[config.mk]
export PLATFORM = asap7
export DESIGN_NAME = convert_double_to_single_control_system
export DESIGN_NICKNAME = d
export VERILOG_FILES = /design/src/rtl/convert_double_to_single_control_system_pkg.sv /design/src/rtl/convert_double_to_single_control_system_fp_round_rne.sv /design/src/rtl/convert_double_to_single_control_system.sv
export SDC_FILE = /design/constraint.sdc
export NUM_CORES = 1
export LEC_CHECK = 0
export BUFFER_PORTS_ARGS = -buffer_cell BUFx2_ASAP7_75t_R
export CAP_MARGIN = 40
export CORE_MARGIN = 2.5
export CORE_UTILIZATION = 55
export CORNER = BC
export DETAILED_ROUTE_END_ITERATION = 7
export HOLD_SLACK_MARGIN = 5.0
export PLACE_DENSITY = 0.82
export SYNTH_ARGS = -nofsm -noshare
export SYNTH_HDL_FRONTEND = slang
export SYNTH_HIERARCHICAL = 1
export SYNTH_MINIMUM_KEEP_SIZE = 0
export SYNTH_SLANG_ARGS = --single-unit
[constraint.sdc]
# times in ps, capacitances in fF
create_clock -name clk -period 610 [get_ports clk]
set_input_delay 91.5 -clock clk [delete_from_list [all_inputs] [get_ports clk]]
set_output_delay 91.5 -clock clk [all_outputs]
set_load 1 [all_outputs]
[src/rtl/convert_double_to_single_control_system_pkg.sv]
// Shared format constants for the extended-single to single narrowing path.
package convert_double_to_single_control_system_pkg;

    localparam int EXTENDED_SINGLE = 43;
    localparam int SINGLE          = 32;

    localparam int EXT_EXP_W = 11;
    localparam int EXT_MAN_W = 31;
    localparam int SGL_EXP_W = 8;
    localparam int SGL_MAN_W = 23;

    localparam int EXT_BIAS = 1023;
    localparam int SGL_BIAS = 127;

    localparam logic [SINGLE-1:0] CANON_NAN = 32'h7FC0_0000;

    typedef enum logic [1:0] {
        CLS_ZERO    = 2'd0,
        CLS_SPECIAL = 2'd1,
        CLS_NORMAL  = 2'd2
    } fp_class_e;

    function automatic fp_class_e classify_exp(input logic [EXT_EXP_W-1:0] exp_in);
        fp_class_e cls;
        if (exp_in == 11'h000) begin
            cls = CLS_ZERO;
        end else if (exp_in == 11'h7FF) begin
            cls = CLS_SPECIAL;
        end else begin
            cls = CLS_NORMAL;
        end
        return cls;
    endfunction

endpackage

[src/rtl/convert_double_to_single_control_system_fp_round_rne.sv]
// Combinational round-to-nearest-even from IN_W to OUT_W mantissa bits.
module fp_round_rne #(
    parameter int IN_W  = 31,
    parameter int OUT_W = 23
) (
    input  logic [IN_W-1:0]  man_i,
    output logic [OUT_W-1:0] man_o,
    output logic             carry_o
);

    localparam int DROP = IN_W - OUT_W;

    logic             lsb_s;
    logic             guard_s;
    logic             sticky_s;
    logic             inc_s;
    logic [OUT_W:0]   sum_s;

    // Ties go to the even neighbour; an all-ones field wraps to zero with carry.
    always_comb begin
        lsb_s    = man_i[DROP];
        guard_s  = man_i[DROP-1];
        sticky_s = |man_i[DROP-2:0];
        inc_s    = guard_s & (sticky_s | lsb_s);
        sum_s    = {1'b0, man_i[IN_W-1 -: OUT_W]} + {{OUT_W{1'b0}}, inc_s};
        man_o    = sum_s[OUT_W-1:0];
        carry_o  = sum_s[OUT_W];
    end

endmodule

[src/rtl/convert_double_to_single_control_system.sv]
// Three-stage extended-single to IEEE single converter with valid tracking.
module convert_double_to_single_control_system
    import convert_double_to_single_control_system_pkg::*;
#(
    parameter int LATENCY   = 3,
    parameter int BIAS_DIFF = EXT_BIAS - SGL_BIAS
) (
    input  logic                       clk,
    input  logic                       rst,
    input  logic                       sta,
    input  logic [EXTENDED_SINGLE-1:0] x,
    output logic [SINGLE-1:0]          y,
    output logic                       done_sig
);

    logic [LATENCY-1:0]    valid_q, valid_d;

    fp_class_e             s1_cls_q, s1_cls_d;
    logic                  s1_sign_q, s1_sign_d;
    logic [EXT_MAN_W-1:0]  s1_man_q, s1_man_d;
    logic signed [11:0]    s1_eb_q, s1_eb_d;

    fp_class_e             s2_cls_q, s2_cls_d;
    logic                  s2_sign_q, s2_sign_d;
    logic                  s2_nan_q, s2_nan_d;
    logic [SGL_MAN_W-1:0]  s2_man_q, s2_man_d;
    logic signed [11:0]    s2_eb_q, s2_eb_d;

    logic [SINGLE-1:0]     s3_y_q, s3_y_d;
    logic [SINGLE-1:0]     y_q, y_d;
    logic                  done_q, done_d;

    logic [EXT_EXP_W-1:0]  exp_in_s;
    logic [SGL_MAN_W-1:0]  rnd_man_s;
    logic                  rnd_carry_s;

    // Stage 1: unpack fields, classify and rebias the exponent.
    always_comb begin
        exp_in_s  = x[EXTENDED_SINGLE-2 -: EXT_EXP_W];
        s1_sign_d = x[EXTENDED_SINGLE-1];
        s1_man_d  = x[EXT_MAN_W-1:0];
        s1_cls_d  = classify_exp(exp_in_s);
        s1_eb_d   = 12'({1'b0, exp_in_s}) - 12'(BIAS_DIFF);
    end

    fp_round_rne #(
        .IN_W  (EXT_MAN_W),
        .OUT_W (SGL_MAN_W)
    ) u_round (
        .man_i   (s1_man_q),
        .man_o   (rnd_man_s),
        .carry_o (rnd_carry_s)
    );

    // Stage 2: round mantissa and fold the rounding carry into the exponent.
    always_comb begin
        s2_cls_d  = s1_cls_q;
        s2_sign_d = s1_sign_q;
        s2_nan_d  = |s1_man_q;
        s2_man_d  = rnd_man_s;
        s2_eb_d   = s1_eb_q + {11'd0, rnd_carry_s};
    end

    // Stage 3: range check and pack; denormal results flush to signed zero.
    always_comb begin
        s3_y_d = 32'h0000_0000;
        case (s2_cls_q)
            CLS_ZERO: begin
                s3_y_d = {s2_sign_q, 31'd0};
            end
            CLS_SPECIAL: begin
                if (s2_nan_q) begin
                    s3_y_d = CANON_NAN;
                end else begin
                    s3_y_d = {s2_sign_q, 8'hFF, 23'd0};
                end
            end
            CLS_NORMAL: begin
                if (s2_eb_q >= 12'sd255) begin
                    s3_y_d = {s2_sign_q, 8'hFF, 23'd0};
                end else if (s2_eb_q <= 12'sd0) begin
                    s3_y_d = {s2_sign_q, 31'd0};
                end else begin
                    s3_y_d = {s2_sign_q, s2_eb_q[7:0], s2_man_q};
                end
            end
            default: begin
                s3_y_d = 32'h0000_0000;
            end
        endcase
    end

    // Output load and valid shift; y holds between results.
    always_comb begin
        valid_d = {valid_q[LATENCY-2:0], sta};
        done_d  = valid_q[LATENCY-1];
        if (valid_q[LATENCY-1]) begin
            y_d = s3_y_q;
        end else begin
            y_d = y_q;
        end
    end

    // Pipeline registers with synchronous reset that also drops a coincident sta.
    always_ff @(posedge clk) begin
        if (rst) begin
            valid_q   <= '0;
            s1_cls_q  <= CLS_ZERO;
            s1_sign_q <= 1'b0;
            s1_man_q  <= '0;
            s1_eb_q   <= 12'sd0;
            s2_cls_q  <= CLS_ZERO;
            s2_sign_q <= 1'b0;
            s2_nan_q  <= 1'b0;
            s2_man_q  <= '0;
            s2_eb_q   <= 12'sd0;
            s3_y_q    <= 32'h0000_0000;
            y_q       <= 32'h0000_0000;
            done_q    <= 1'b0;
        end else begin
            valid_q   <= valid_d;
            s1_cls_q  <= s1_cls_d;
            s1_sign_q <= s1_sign_d;
            s1_man_q  <= s1_man_d;
            s1_eb_q   <= s1_eb_d;
            s2_cls_q  <= s2_cls_d;
            s2_sign_q <= s2_sign_d;
            s2_nan_q  <= s2_nan_d;
            s2_man_q  <= s2_man_d;
            s2_eb_q   <= s2_eb_d;
            s3_y_q    <= s3_y_d;
            y_q       <= y_d;
            done_q    <= done_d;
        end
    end

    assign y        = y_q;
    assign done_sig = done_q;

endmodule

==> results.txt, run 1 <==
crit path cell chain: INVx1, AND4x1, AND3x1, AND3x2, AND4x2, INVx1, OR5x1, OR5x1, AND3x2
number of global-route vias before repair: 4,331
hold path depth: 1
Netlist cell types: 34
aggregate global-route resource usage: 0.0504
RSZ-0062 raised after global routing: false
Worst R2R Path Depth: 9
dpl hpwl: 968 um
relative slew slack: 0.644
Clock Skew: 6.40 ps
CP max-delay cell: OR5x1
Critical R2R Launch: s1_man_q[13]$_SDFF_PP0_
# fillers: 664
hold buffer count at cts: 0
Core Area: 150 sq um
Via density: 5.80
Port Buffers: 78
critical path's top delay family: simple AND/OR/NAND/NOR gates
area grow syn2layout: 15.4%
chip width: 17.4 um
Mapped Area: 84.9 sq um
Worst path depth: 9
register bit count reported by yosys: 153
Remaining Overflow, GRT: 0
worst stage delay on the critical path: 46 ps
Worst setup EP type: register
DRT iter0 DRCs: 127
most frequent cells in the layout: DFFHQNx1 (152), INVx1 (109), BUFx2 (79), AND2x2 (68), NAND2x1 (44)
Comb pwr share: 0.067
CTS clk-pin slew, worst paths: 14 ps
most common cell after layout, fill and taps aside: DFFHQNx1
Max Cap Viol: 0
Switch Pwr: 183 uW
critical path data arrival time: 373 ps
kind of critical path: register to register
data required time of the worst path: 667 ps
DRC viols: 0
# rows: 45
post-route ant nets: 0
Post-CTS Resized: 0
VDD IR max: 0.00337 V
drt first pass iters: 3
global-route wire length before repair: 1.98 mm
syn nets: 640
share of layout cells above drive strength 1: 0.409
switching share of power: 0.206
CTS tree: built
WP buf/inv: 2
via count: 4,465
maximum root-to-sink buffer count: 2
Max Slew Vio Count: 0
PwrDens: 9100 nW/um^2
fin nets: 714
syn avg cell area: 0.143 sq um
Int Pwr: 708 uW
Seq pwr share: 0.453
largest net degree at the start of global routing: 44
setup total negative slack: 0 ps
crit path max fanout: 9
post-synthesis cell count: 594
final setup fails: 0
RD Place Congestion: 0.522
final WL: 1.21 mm
IO Count: 79
clk sinks: 153
worst hold-check path type: register to register
worst hold margin: 30.3 ps
Tmin final: 316 ps
status: complete, no violations
Diodes inserted: 0
register area share after synthesis: 0.526
Vert. Die Dim: 17.4 um
worst slew pin tran: 114 ps
Max Freq: 3160 MHz
DIE AREA: 304 sq um
hold wc startpoint: s2_man_q[1]$_SDFF_PP0_
P_leak: 62.1 nW
Clock power frac: 0.480
Fin. Hold Viols: 0
register area: 44.6 sq um
CP Launch Type: register
setup repair bufs after CTS: 0
CTS root buf: BUFx4
area of the multi-input gates: 32.7 sq um
Yosys warning total: 33
CTS buffer count: 17
initial core utilization: 0.565
Worst Setup SP: s1_man_q[13]$_SDFF_PP0_
drt wl/cell: 1.58 um
H-tree depth: 4
Final Cycle Share: 0.519
Clk Latency, worst-skew pair: 63 ps
-- power by group through the flow --
stage / clock network (mW) / logic, mW / registers, mW
floorplan: 0 / 0.0474 / 0.413
global placement: 0 / 0.0576 / 0.415
detailed placement: 0 / 0.0600 / 0.415
CTS: 0.431 / 0.0603 / 0.404
global route: 0.443 / 0.0628 / 0.404
finish: 0.428 / 0.0597 / 0.404
-- metal layers --
metal / wire, um / GRT usage / up-vias
M7: 0 / 0 / -
M6: 0 / 0 / 0
M5: 48 / 0.0193 / 0
M4: 131 / 0.0318 / 41
M3: 563 / 0.0958 / 171
M2: 470 / 0.100 / 2237
M1: - / - / 2016
-- sequential cells by signal, indices dropped and copies added (netlist names) --
name	count
s2_sign_q	1
done_sig	1
s1_eb_q	12
s1_cls_q	2
s2_cls_q	2
s2_man_q	23
s2_eb_q	12
s3_y_q	32
s2_nan_q	1
valid_q	3
s1_sign_q	1
y	32
s1_man_q	31
-- worst reg2reg max path, stage delays in order (launching register included) --
cell	delay (ps)
DFFHQNx1	38
INVx1	19
AND4x1	33
AND3x1	38
AND3x2	33
AND4x2	29
INVx1	17
OR5x1	46
OR5x1	40
AND3x2	16
-- final timing paths --
path,end,slack [ps]
worst max-delay path,s2_eb_q[9]$_SDFF_PP0_,294
worst min-delay path,s3_y_q[1]$_SDFF_PP0_,30
worst min register to register,s3_y_q[1]$_SDFF_PP0_,30
worst max register to register,s2_eb_q[9]$_SDFF_PP0_,294
-- cells by family after synthesis --
group,Yosys count,share of synthesized area
AOI/OAI and AO/OA,56,0.0816
xor gates and xnor gates,25,0.0483
buffers and inverters,138,0.0891
DFF,153,0.526
and+or+nand+nor,222,0.256
-- cell usage after synthesis --
| cell type | number | area (sq um) |
|---|---|---|
| XNOR2x2 | 8 | 1.28 |
| XOR2x2 | 11 | 1.76 |
| INVx1 | 110 | 4.81 |
| AND3x2 | 2 | 0.204 |
| AO21x1 | 2 | 0.175 |
| DFFHQNx1 | 153 | 44.6 |
| NAND3x1 | 1 | 0.160 |
| AND4x2 | 5 | 0.583 |
| OA21x2 | 3 | 0.306 |
| AOI21x1 | 3 | 0.350 |
| OR5x1 | 3 | 0.350 |
| INVx2 | 1 | 0.0583 |
| AND3x1 | 19 | 1.66 |
| BUFx12f | 3 | 0.787 |
| AND3x4 | 1 | 0.204 |
| OR4x2 | 2 | 0.233 |
| BUFx3 | 1 | 0.0875 |
| OAI22x1 | 1 | 0.146 |
| AND5x1 | 8 | 0.933 |
| AND4x1 | 16 | 1.63 |
| NOR2x1 | 14 | 1.22 |
| NAND2x1 | 44 | 3.85 |
| BUFx2 | 21 | 1.53 |
| OR2x2 | 4 | 0.350 |
| OR4x1 | 8 | 0.816 |
| BUFx6f | 2 | 0.292 |
| AO31x2 | 4 | 0.933 |
| OA211x2 | 33 | 3.85 |
| NOR2x2 | 20 | 2.92 |
| AND2x2 | 68 | 5.95 |
| OR3x2 | 1 | 0.102 |
| XOR2x1 | 6 | 1.05 |
| OAI21x1 | 10 | 1.17 |
| OR3x1 | 6 | 0.525 |
-- through the flow --
| stage | total power [mW] | cell area, sq um | utilization | worst slack, ps | cells |
|---|---|---|---|---|---|
| after floorplan | 0.460 | 84.9 | - | 313 | 594 |
| after global placement | 0.473 | 90.6 | 0.603 | 302 | 736 |
| after detailed placement | 0.475 | 91.6 | 0.610 | 300 | 739 |
| after CTS | 0.896 | 98.0 | 0.652 | 299 | 770 |
| after global routing | 0.910 | 98.0 | 0.652 | 287 | 770 |
| final | 0.892 | 98.0 | 0.652 | 294 | 770 |
-- cell type report --
type / instances / area share
Clock buffer: 27 / 0.0613
Multi-Input combinational cell: 303 / 0.334
Timing Repair Buffer: 82 / 0.0688
Inverter: 111 / 0.0499
Clock inverter: 4 / 0.00387
Sequential cell: 153 / 0.456
Tap cell: 90 / 0.0268
No activity file was read; power rests on OpenSTA's default activity.
==> inputs of run 2 (changes only) <==
--- a/config.mk
+++ b/config.mk
@@ -8,11 +8,11 @@
 export BUFFER_PORTS_ARGS = -buffer_cell BUFx2_ASAP7_75t_R
 export CAP_MARGIN = 40
 export CORE_MARGIN = 2.5
-export CORE_UTILIZATION = 55
+export CORE_UTILIZATION = 52
 export CORNER = BC
 export DETAILED_ROUTE_END_ITERATION = 7
 export HOLD_SLACK_MARGIN = 5.0
-export PLACE_DENSITY = 0.82
+export PLACE_DENSITY = 0.81
 export SYNTH_ARGS = -nofsm -noshare
 export SYNTH_HDL_FRONTEND = slang
 export SYNTH_HIERARCHICAL = 1
==> constraint.sdc (replaced) <==
# times in ps, capacitances in fF
create_clock -name clk -period 280 [get_ports clk]
set_input_delay 42 -clock clk [delete_from_list [all_inputs] [get_ports clk]]
set_output_delay 42 -clock clk [all_outputs]
set_load 1 [all_outputs]
==> run 2 against run 1 <==
Effect of this change: fmax is 15% higher; via count is 9.6% higher; clock skew is 2.6 ps lower; critical endpoint unchanged; final cell count is 13% higher; clock power is 110% higher; largest power group unchanged; combinational power grew to 2.6 times the previous value; first-iteration DRC count is 40% higher.
==> results.txt, run 2 (same netlist as run 1, synthesis figures left out) <==
Clock Skew: 3.81 ps
P_leak: 66.0 nW
pre-CTS setup slack: 6.79 ps
Critical R2R Launch: s1_man_q[19]$_SDFF_PP0_
DRC viols: 0
CTS clk-pin slew, worst paths: 13 ps
clk sinks: 153
Worst R2R Path Depth: 9
Post-DP Area: 92.3 sq um
Max Freq: 3640 MHz
# rows: 46
Worst setup EP type: register
maximum root-to-sink buffer count: 2
RD Place Congestion: 0.506
Vert. Die Dim: 17.8 um
Clk Latency, worst-skew pair: 62 ps
H-tree depth: 4
RSZ-0062 raised after global routing: false
setup total negative slack: 0 ps
kind of critical path: register to register
Remaining Overflow, GRT: 0
DRT iter0 DRCs: 178
RR Endpoint: s2_eb_q[9]$_SDFF_PP0_
CTS buffer count: 17
area of the multi-input gates: 32.8 sq um
DIE AREA: 316 sq um
dpl hpwl: 954 um
Diodes inserted: 0
Port Buffers: 78
worst hold margin: 9.63 ps
Post-CTS Resized: 0
aggregate global-route resource usage: 0.0521
crit path max fanout: 6
most common cell after layout, fill and taps aside: BUFx2
final WL: 1.30 mm
Non-Filler Instances: 869
worst slew pin tran: 99.7 ps
relative slew slack: 0.688
Worst Slack Setup Final: 5.38 ps
total power: 1.94 mW
worst hold endpoint: s1_eb_q[11]$_SDFF_PP0_
global-route wire length before repair: 2.18 mm
Post-Place Cells: 753
critical path data arrival time: 332 ps
IO Count: 79
number of global-route vias before repair: 4,785
Design Area, Final: 105 sq um
fin nets: 810
PwrDens: 18,500 nW/um^2
Core Area: 158 sq um
largest net degree at the start of global routing: 40
Via density: 5.63
worst hold-check path type: input port to register
share of layout cells above drive strength 1: 0.486
CP Launch Type: register
Max Slew Vio Count: 0
status: complete, no violations
final setup fails: 0
initial core utilization: 0.539
VDD IR max: 0.00606 V
CTS tree: built
drt wl/cell: 1.49 um
via count: 4,892
register area: 44.6 sq um
Final Cycle Share: 0.981
data required time of the worst path: 337 ps
drt first pass iters: 4
area grow syn2layout: 23.4%
hold path depth: 4
post-route ant nets: 0
CTS root buf: BUFx4
Max Cap Viol: 0
final core utilization: 0.665
chip width: 17.8 um
Fin. Hold Viols: 0
R2R Setup Slk: 5 ps
Tmin final: 275 ps
# fillers: 713
hold wc startpoint: x[41]
most frequent cells in the layout: BUFx2 (162), DFFHQNx1 (152), INVx1 (106), AND2x2 (68), NAND2x1 (44)
## run 2: cell types whose count changed in the layout (fill, tap and decap cells not counted), sizes merged
cell / previous run / this run
BUF: 109 / 202
CKINVDC: 0 / 1
INV: 115 / 118
## run 2: worst max-delay path by stage
| stage | end | from | cells past startpoint |
|---|---|---|---|
| 3_3_place_gp | s2_eb_q[10]$_SDFF_PP0_ | s1_man_q[19]$_SDFF_PP0_ | 9 |
| 2_1_floorplan | s2_eb_q[10]$_SDFF_PP0_ | s1_man_q[8]$_SDFF_PP0_ | 10 |
| 5_1_grt | s2_eb_q[9]$_SDFF_PP0_ | s1_man_q[8]$_SDFF_PP0_ | 9 |
| 4_1_cts | s2_eb_q[9]$_SDFF_PP0_ | s1_man_q[19]$_SDFF_PP0_ | 9 |
| 6_report | s2_eb_q[9]$_SDFF_PP0_ | s1_man_q[19]$_SDFF_PP0_ | 9 |
| 3_5_place_dp | s2_eb_q[9]$_SDFF_PP0_ | s1_man_q[19]$_SDFF_PP0_ | 9 |
## run 2: critical path: stages (launching register included)
cell and delay [ps]:
DFFHQNx1 38, INVx1 14, AND4x1 28, AND3x1 24, AND3x4 22, AND4x2 30
INVx2 11, OR5x1 44, OR5x1 40, AND3x2 16
## run 2: cell type report
type / count / area share
Clock inverter: 8 / 0.00946
Tap cell: 92 / 0.0256
Inverter: 111 / 0.0470
Timing Repair Buffer: 178 / 0.127
Clock buffer: 24 / 0.0516
Sequential cell: 153 / 0.426
Multi-Input combinational cell: 303 / 0.313
## run 2: where the power goes
group | switching [mW] | internal, mW
sequential | 0.0238 | 0.856
combinational | 0.0638 | 0.0920
clock | 0.337 | 0.572
total | 0.424 | 1.52
## run 2: repair_timing
action / in CTS / in global routing
hold buffers: 82 / 2
setup buffers: 0 / 0
hold endpoints to repair: 44 / 2
## run 2: routing by layer
layer	up-vias	GRT usage	wire, um
M7	-	0	0
M6	0	0	0
M5	0	0.0218	45
M4	48	0.0279	124
M3	183	0.101	621
M2	2454	0.104	503
M1	2207	-	-
